[src/rtl/adau_i2s_receiver.sv]
// ADAU1761 I2S capture: oversamples bclk/lrclk/sdata, deserialises 24-bit stereo frames into a small FIFO.
// Define ADAU_I2S_RX_SYNC_EN to add a 2-FF synchronizer on the I2S pins when bclk is asynchronous to clk.
module adau_i2s_receiver #(
   parameter int DATA_WIDTH = 24,
   parameter int SLOT_WIDTH = 32,
   parameter int FIFO_AW    = 2
) (
   input  logic                  clk,
   input  logic                  resetn,
   input  logic                  bclk,
   input  logic                  lrclk,
   input  logic                  sdata,
   output logic [DATA_WIDTH-1:0] frame_l,
   output logic [DATA_WIDTH-1:0] frame_r,
   output logic                  frame_valid,
   input  logic                  frame_ready,
   output logic [FIFO_AW:0]      fill,
   output logic                  overflow,
   input  logic                  overflow_clr
);
   localparam int CW    = $clog2(SLOT_WIDTH) + 1;
   localparam int DEPTH = 1 << FIFO_AW;
   localparam logic [CW-1:0]      DW_CNT    = CW'(DATA_WIDTH);
   localparam logic [CW-1:0]      SW_CNT    = CW'(SLOT_WIDTH);
   localparam logic [FIFO_AW:0]   DEPTH_CNT = (FIFO_AW + 1)'(DEPTH);

   typedef enum logic [1:0] {S_SYNC, S_LEFT, S_RIGHT} state_t;

   // pins_q holds {bclk, lrclk, sdata} as seen by the capture logic
   logic [2:0] pins_q;
`ifdef ADAU_I2S_RX_SYNC_EN
   logic [2:0] meta_q;
   always_ff @(posedge clk) begin
      if (!resetn) begin
         meta_q <= '0;
         pins_q <= '0;
      end else begin
         meta_q <= {bclk, lrclk, sdata};
         pins_q <= meta_q;
      end
   end
`else
   always_ff @(posedge clk) begin
      if (!resetn) pins_q <= '0;
      else         pins_q <= {bclk, lrclk, sdata};
   end
`endif

   logic bclk_hist_q;
   always_ff @(posedge clk) begin
      if (!resetn) bclk_hist_q <= 1'b0;
      else         bclk_hist_q <= pins_q[2];
   end

   state_t                state_q;
   logic [CW-1:0]         cnt_q;
   logic                  lr_prev_q;
   logic [DATA_WIDTH-1:0] left_q, right_q;
   logic                  push_q;
   logic                  rise, lr_edge, lr_s, sd_s, full_word;

   assign rise      = pins_q[2] & ~bclk_hist_q;
   assign lr_s      = pins_q[1];
   assign sd_s      = pins_q[0];
   assign lr_edge   = rise & (lr_s != lr_prev_q);
   assign full_word = (cnt_q >= DW_CNT);

   // The rise carrying lr_edge is the I2S delay bit, so it never shifts data.
   always_ff @(posedge clk) begin
      if (!resetn) begin
         state_q   <= S_SYNC;
         cnt_q     <= '0;
         lr_prev_q <= 1'b0;
         left_q    <= '0;
         right_q   <= '0;
         push_q    <= 1'b0;
      end else begin
         push_q <= 1'b0;
         if (rise) begin
            lr_prev_q <= lr_s;
            unique case (state_q)
               S_SYNC: begin
                  if (lr_edge && !lr_s) begin
                     state_q <= S_LEFT;
                     cnt_q   <= '0;
                  end
               end
               S_LEFT: begin
                  if (lr_edge) begin
                     cnt_q   <= '0;
                     state_q <= (lr_s && full_word) ? S_RIGHT : S_SYNC;
                  end else begin
                     if (cnt_q < DW_CNT) left_q <= DATA_WIDTH'({left_q, sd_s});
                     if (cnt_q < SW_CNT) cnt_q <= cnt_q + CW'(1);
                  end
               end
               S_RIGHT: begin
                  if (lr_edge) begin
                     cnt_q <= '0;
                     if (!lr_s && full_word) begin
                        push_q  <= 1'b1;
                        state_q <= S_LEFT;
                     end else begin
                        state_q <= S_SYNC;
                     end
                  end else begin
                     if (cnt_q < DW_CNT) right_q <= DATA_WIDTH'({right_q, sd_s});
                     if (cnt_q < SW_CNT) cnt_q <= cnt_q + CW'(1);
                  end
               end
               default: state_q <= S_SYNC;
            endcase
         end
      end
   end

   // left_q/right_q stay stable for several clk after the pushing rise, so the FIFO writes them directly.
   logic [2*DATA_WIDTH-1:0] mem_q [DEPTH];
   logic [2*DATA_WIDTH-1:0] head_q, wdata;
   logic [FIFO_AW-1:0]      rd_q, wr_q, rd_d, wr_d;
   logic [FIFO_AW:0]        count_q, count_d;
   logic                    ovf_q, pop, full, do_push, drop;

   always_comb begin
      wdata   = {left_q, right_q};
      pop     = frame_ready && (count_q != '0);
      full    = (count_q == DEPTH_CNT);
      do_push = push_q && (!full || pop);
      drop    = push_q && full && !pop;
      rd_d    = pop ? rd_q + FIFO_AW'(1) : rd_q;
      wr_d    = do_push ? wr_q + FIFO_AW'(1) : wr_q;
      count_d = count_q;
      unique case ({do_push, pop})
         2'b10:   count_d = count_q + (FIFO_AW + 1)'(1);
         2'b01:   count_d = count_q - (FIFO_AW + 1)'(1);
         default: count_d = count_q;
      endcase
   end

   always_ff @(posedge clk) begin
      if (do_push) mem_q[wr_q] <= wdata;
   end

   // Head register reads at the next read pointer; bypass when that slot is being written now.
   always_ff @(posedge clk) begin
      if (!resetn) begin
         rd_q    <= '0;
         wr_q    <= '0;
         count_q <= '0;
         head_q  <= '0;
         ovf_q   <= 1'b0;
      end else begin
         rd_q    <= rd_d;
         wr_q    <= wr_d;
         count_q <= count_d;
         if (count_d == '0)                 head_q <= '0;
         else if (do_push && (wr_q == rd_d)) head_q <= wdata;
         else                                head_q <= mem_q[rd_d];
         if (drop)              ovf_q <= 1'b1;
         else if (overflow_clr) ovf_q <= 1'b0;
      end
   end

   assign frame_l     = head_q[2*DATA_WIDTH-1:DATA_WIDTH];
   assign frame_r     = head_q[DATA_WIDTH-1:0];
   assign frame_valid = (count_q != '0);
   assign fill        = count_q;
   assign overflow    = ovf_q;

endmodule
[config.mk]
export PLATFORM = ihp-sg13g2
export DESIGN_NAME = adau_i2s_receiver
export DESIGN_NICKNAME = d
export VERILOG_FILES = /design/src/rtl/adau_i2s_receiver.sv
export SDC_FILE = /design/constraint.sdc
export NUM_CORES = 1
export LEC_CHECK = 0
export BUFFER_PORTS_ARGS = -buffer_cell sg13g2_buf_4
export CORE_ASPECT_RATIO = 1.25
export CORE_MARGIN = 20
export CORE_UTILIZATION = 56
export DETAILED_ROUTE_END_ITERATION = 12
export PLACE_DENSITY = 0.79
export REMOVE_ABC_BUFFERS = 1
export SETUP_SLACK_MARGIN = 0.2
export SYNTH_ARGS = -nofsm -noshare
export SYNTH_HDL_FRONTEND = slang
export SYNTH_SLANG_ARGS = --single-unit
[constraint.sdc]
create_clock -name clk -period 1.3 [get_ports clk]
set_clock_uncertainty 0.1 [all_clocks]
set_input_delay 0.26 -clock clk [delete_from_list [all_inputs] [get_ports clk]]
set_output_delay 0.26 -clock clk [all_outputs]
set_load 0.005 [all_outputs]
==> results.md, run 1 <==
- Status: complete, but fails checks
- Violated checks: setup timing
- CP max stage delay: 0.23 ns
- Number of H-tree levels: 3
- DRC Markers: 0
- Synthesized instance count: 1701
- Setup crit start: rd_q[1]
- Area leader, netlist: dfrbpq_1
- Largest net degree at the start of global routing: 9
- Startpoint Class: flop
- Die Y: 298 µm
- Core box area: 52200 µm²
- CTS tree: built
- R2R depth: 8
- Worst Path Arrival: 1.63 ns
- Final Power: 20.9 mW
- Buf/Inv on CP: 3
- Gpl congestion: 0.489
- DP HPWL: 44.4 mm
- Synthesized cell area: 29800 µm²
- Max-cap viol count: 0
- CP Depth: 8
- TritonCTS buffer count: 48
- Yosys top cell area share: 50.9%
- Power Dens Cells: 522 nW/µm²
- CTS max path bufs: 3
- IO Pins: 60
- WL Metal3: 26.6 mm
- Clock Sinks: 310
- Fmax: 626 MHz
- Slew Limit Fails: 0
- Nets: 2308
- Sequential share of the synthesized area: 50.9%
- Hold Path Stages: 3
- Commonest non-fill, non-tap cells in the layout: 395 x nand2_1, 310 x tiehi, 302 x dfrbpq_1
- Vias in the first global route: 14200
- Vias: 14700
- Reg2reg setup slack: -0.30 ns
- Final WS setup: -0.298 ns
- Clock period minus worst slack: 1.60 ns
- Root Buffer: buf_8
- Min-delay src: overflow_clr
- Unrepaired setup endpoints after global routing: true
- Slowest library cell on the worst path: a221oi_1
- Post-synthesis cell type count: 33
- Pre-CTS setup slack: -0.307 ns
- Starting Density: 57.2%
- Average cell area after synthesis: 17.5 µm²
- Worst EP required: 1.33 ns
- DR vias/cell: 6.41
- Tapcell Cnt: 0
- Top Family by Delay on Critical Path: compound AO/OA/AOI/OAI gates
- Critical path class: reg2reg
- Area delta synth->final: 34.4%
- N_diodes: 0
- Slew HR: 89.5%
- Final core occ: 76.8%
- Fill cell count: 1869
- Syn. warnings: 1
- Die area: 73400 µm²
- Cell area after layout: 40100 µm²
- Synth Register Bits: 310
- Final WL: 69.4 mm
- Die W: 246 µm
- Initial DRC count: 1246
- Final Hold Vio Count: 0
- VDD IR max: 12200 µV
- Clock-pin slew on the worst setup and hold paths: 0.03 ns
- Most common cell after layout, fill and taps aside: nand2_1
- Synth area leaders: dfrbpq_1 51%, mux2_1 15%, nand2_1 9.8%
- Crit path max fanout: 8
- Critical-path cell list: xnor2_1 -> nor2b_1 -> a22oi_1 -> a21o_1 -> buf_2 -> buf_8 -> buf_16 -> a221oi_1
- Drt first pass iters: 5
- Share of cells above drive strength 1: 17.5%
- Max-fanout violation count: 0
- Number of antenna violations at the first check in global routing: 0
- Final period utilization: 123%
- Slew @ Worst Pin: 0.263 ns
- Reg2reg start: rd_q[1]
- Worst-Skew Late Latency: 0.32 ns
- WL/cell: 30.2 µm
- Routed wl Metal4: 6.33 mm
- Core Rows: 67
- Worst Setup End Kind: flop
- Pleak: 1150 nW
- Worst min path class: in2reg
- Grt total ovfl: 0
- Main flop type after synthesis: dfrbpq_1
- Number of port buffers: 59
- GRT Util Overall: 12.1%
- First-pass GRT wire length: 106 mm
- Setup Viol. Count Final: 243
- Post-DP Area: 35400 µm²
- Wire length on Metal2: 36.2 mm
- Post-route antenna net violation count: 0
worst min-delay path: cells and delay by family:
kind	cells	cell delay, ns
AOI/OAI and AO/OA	1	0.06
buffers and inverters	1	0.06
and+or+nand+nor	1	0.06
cell usage after synthesis (9+ instances only):
| cell | instances |
|---|---|
| nor4_1 | 48 |
| a221oi_1 | 52 |
| nor2_1 | 10 |
| nand2_1 | 401 |
| and2_1 | 58 |
| a21oi_1 | 252 |
| nand2b_1 | 58 |
| buf_4 | 19 |
| buf_2 | 50 |
| buf_1 | 115 |
| nor2b_1 | 9 |
| o21ai_1 | 13 |
| buf_8 | 9 |
| mux2_1 | 240 |
| inv_1 | 12 |
| dfrbpq_1 | 310 |
state kept, by name, indices dropped and copies added (netlist names):
signal       count
wr_q             2
fill             3
left_q          24
lr_prev_q        1
pins_q           3
overflow         1
bclk_hist_q      1
state_q          2
push_q           1
mem_q          192
right_q         24
cnt_q            6
head_q          48
rd_q             2
layout make-up:
class / count / area [µm²] / share of cell area, %
clock buffers: 49 / 2030 / 5.06
clock inverters: 1 / 7.26 / 0.0181
inverters: 12 / 67.1 / 0.168
multi-input cells: 1182 / 12900 / 32.2
flip-flops and latches: 310 / 15200 / 37.9
tie cells: 310 / 2250 / 5.62
repair buffers: 437 / 7600 / 19.0
report_power, final:
group	internal, mW	switching [mW]
clock network	4.97	2.80
logic	0.0375	0.166
registers	12.9	0.00356
total	17.9	2.97
worst paths after layout:
path                                   end
worst max register to register  head_q[28]
worst min register to register   lr_prev_q
worst max-delay path            head_q[28]
worst min-delay path              overflow
routing by layer:
metal / vias up / global-route usage (%) / part of all wire [%]
Metal5: - / 0.126 / 0.29
Metal4: 13 / 1.19 / 9.1
Metal3: 975 / 16.6 / 38
Metal2: 6790 / 32.6 / 52
Metal1: 6969 / - / -
through the flow:
stage | std cells | hold slack, ns | setup TNS [ns]
global placement | 2185 | 0.173 | -22.82
finish | 2301 | 0.0651 | -35.87
global route | 2301 | 0.0508 | -47.74
floorplan | 1814 | 0.163 | -471.94
CTS | 2289 | 0.0485 | -14.08
detailed placement | 2185 | 0.177 | -28.48
what timing repair did:
action / in CTS / in global routing
endpoints found under the hold margin: 3 / 0
gates cloned: 0 / 0
pin swaps: 48 / 18
hold buffers: 3 / 0
setup buffers: 51 / 12
setup endpoints to repair: 300 / 307
resized for setup: 176 / 27
logic make-up (layout without fill, tap and decap cells):
group,count (synthesis),count (layout),synth area share (%)
buf+inv,208,499,6.63
mux,240,240,14.6
simple gates,612,612,16.6
compound gates,326,326,11.0
xor+xnor,4,4,0.195
flops,310,310,50.9
other cells,1,310,0.0243
Note: power is estimated with default switching activity, not from simulation.
==> run 2: changes to the inputs <==
Settings changed: SKIP_CTS_REPAIR_TIMING set to 1.
==> run 2 against run 1 <==
Against the previous run: the flow still finishes with violations (setup timing); sequential cell count is the same; worst hold slack improved by 0.0054 ns; routed wire length shrank 3.3%; sequential power barely moved; final cell count fell by 0.78%; die area stayed put; first-iteration DRC count shrank 7.5%; critical endpoint is now head_q[14]; largest cell class unchanged.
==> results.md, run 2 (same netlist as run 1, synthesis figures left out) <==
- Status: complete, but fails checks
- Violated checks: setup timing
- R2R depth: 8
- Slowest library cell on the worst path: a221oi_1
- CTS tree: built
- Area delta synth->final: 34.3%
- Final core occ: 76.8%
- Min-delay src: overflow_clr
- Starting Density: 57.2%
- Nets: 2290
- Worst Setup End Kind: flop
- Critical path class: reg2reg
- Clock-pin slew on the worst setup and hold paths: 0.03 ns
- Top Family by Delay on Critical Path: compound AO/OA/AOI/OAI gates
- Fill cell count: 1885
- Gpl congestion: 0.489
- Worst Path Arrival: 1.56 ns
- Post-DP Area: 35400 µm²
- Clock Sinks: 310
- Number of H-tree levels: 3
- Slew Limit Fails: 0
- Number of antenna violations at the first check in global routing: 0
- DRC Markers: 0
- Worst EP required: 1.33 ns
- P_int: 17.9 mW
- Hold_ws: 0.0705 ns
- Hold Path Stages: 3
- CTS max path bufs: 3
- DR vias/cell: 6.38
- Setup Viol. Count Final: 237
- Crit path max fanout: 8
- Slew HR: 90.9%
- Fmax: 655 MHz
- Core box area: 52200 µm²
- Max FFs per register: 192
- VDD IR max: 16400 µV
- Die Y: 298 µm
- TritonCTS buffer count: 48
- Largest net degree at the start of global routing: 9
- Worst Hold End: overflow
- Commonest non-fill, non-tap cells in the layout: 393 x nand2_1, 310 x tiehi, 299 x dfrbpq_1
- Most common cell after layout, fill and taps aside: nand2_1
- Most frequent cell on the critical path: buf_8
- IO Pins: 60
- Switching Fraction: 14.1%
- Routed wl Metal4: 5.44 mm
- Unrepaired setup endpoints after global routing: true
- Final WL: 67.1 mm
- Startpoint Class: flop
- Sequential power share: 62.0%
- Worst-Skew Late Latency: 0.32 ns
- First-pass GRT wire length: 93.7 mm
- Die area: 73400 µm²
- Slew @ Worst Pin: 0.228 ns
- Pleak: 1150 nW
- Reg2reg setup slack: -0.23 ns
- Power Dens Cells: 521 nW/µm²
- Final WS setup: -0.227 ns
- Root Buffer: buf_8
- Number of port buffers: 59
- DP HPWL: 44.4 mm
- Final Hold Vio Count: 0
- RR Endpoint: head_q[14]
- Critical-path cell list: xnor2_1 -> buf_1 -> and2_1 -> o21ai_1 -> a21o_1 -> buf_8 -> buf_8 -> a221oi_1
- Final Power: 20.9 mW
- N_diodes: 0
- Core Rows: 67
- WL Metal3: 26.3 mm
- Max-fanout violation count: 0
- Tapcell Cnt: 0
- Die W: 246 µm
- Pre-CTS setup slack: -0.307 ns
- Drt first pass iters: 4
- Worst min path class: in2reg
- Grt total ovfl: 0
- WL/cell: 29.4 µm
- Buf/Inv on CP: 3
- Setup TNS: -21.71 ns
- Post-route antenna net violation count: 0
- Reg2reg start: rd_q[1]
- Biggest register: mem_q
- Vias: 14600
- GRT Util Overall: 10.6%
- Logic pwr share: 1.0%
- Max-cap viol count: 0
- Placed cells: 2185
- Vias in the first global route: 13200
- Wire length on Metal2: 35.3 mm
- Final period utilization: 117%
- P_sw: 2.94 mW
- Fin cells: 2283
- Share of cells above drive strength 1: 17.7%
- Initial DRC count: 1152
- Cell area after layout: 40000 µm²
- Top Registers: mem_q (192), head_q (48)
- CP max stage delay: 0.22 ns
- Clock period minus worst slack: 1.53 ns
- Clock power share: 37.1%
run 2: cell types whose count changed in the layout (fill, tap and decap cells not counted), moves of 4 or more:
cell   delta
buf_1    -13
buf_2     -7
buf_4     -4
buf_8     +6
run 2: final cells by class:
class	instances	area, µm²	area share (%)
Clock buffer	49	2030	5.06
Clock inverter	1	7.26	0.0181
Inverter	12	67.1	0.168
Multi-Input combinational cell	1182	12900	32.3
Sequential cell	310	15200	38.0
Tie cell	310	2250	5.62
Timing Repair Buffer	419	7530	18.8
run 2: how the worst max path moves through the flow:
| stage | start | to | cells past startpoint |
|---|---|---|---|
| after floorplan | fill[0] | head_q[0] | 5 |
| after global placement | frame_ready | head_q[3] | 9 |
| after detailed placement | frame_ready | head_q[42] | 9 |
| after CTS | fill[1] | head_q[41] | 9 |
| after global routing | fill[0] | head_q[29] | 9 |
| final | rd_q[1] | head_q[14] | 8 |
run 2: worst min-delay path, stage by stage:
cell and delay, ns:
buf_4 0.06, nand2b_1 0.06, a21oi_1 0.06
run 2: power groups by stage:
stage          Sequential, mW  Combinational, mW  Clock [mW]
2_1_floorplan            13.0              0.107           0
3_3_place_gp             13.0              0.156           0
3_5_place_dp             13.0              0.158           0
4_1_cts                  12.9              0.159        7.75
5_1_grt                  12.9              0.230        8.08
6_report                 12.9              0.201        7.74
run 2: layer usage:
layer / global-route usage (%) / vias to the layer above / share of wire [%]
Metal4: 0.550 / 15 / 8.1
Metal3: 15.5 / 840 / 39
Metal2: 27.9 / 6769 / 53
Metal1: - / 6936 / -
Metal5: 0 / - / 0.13
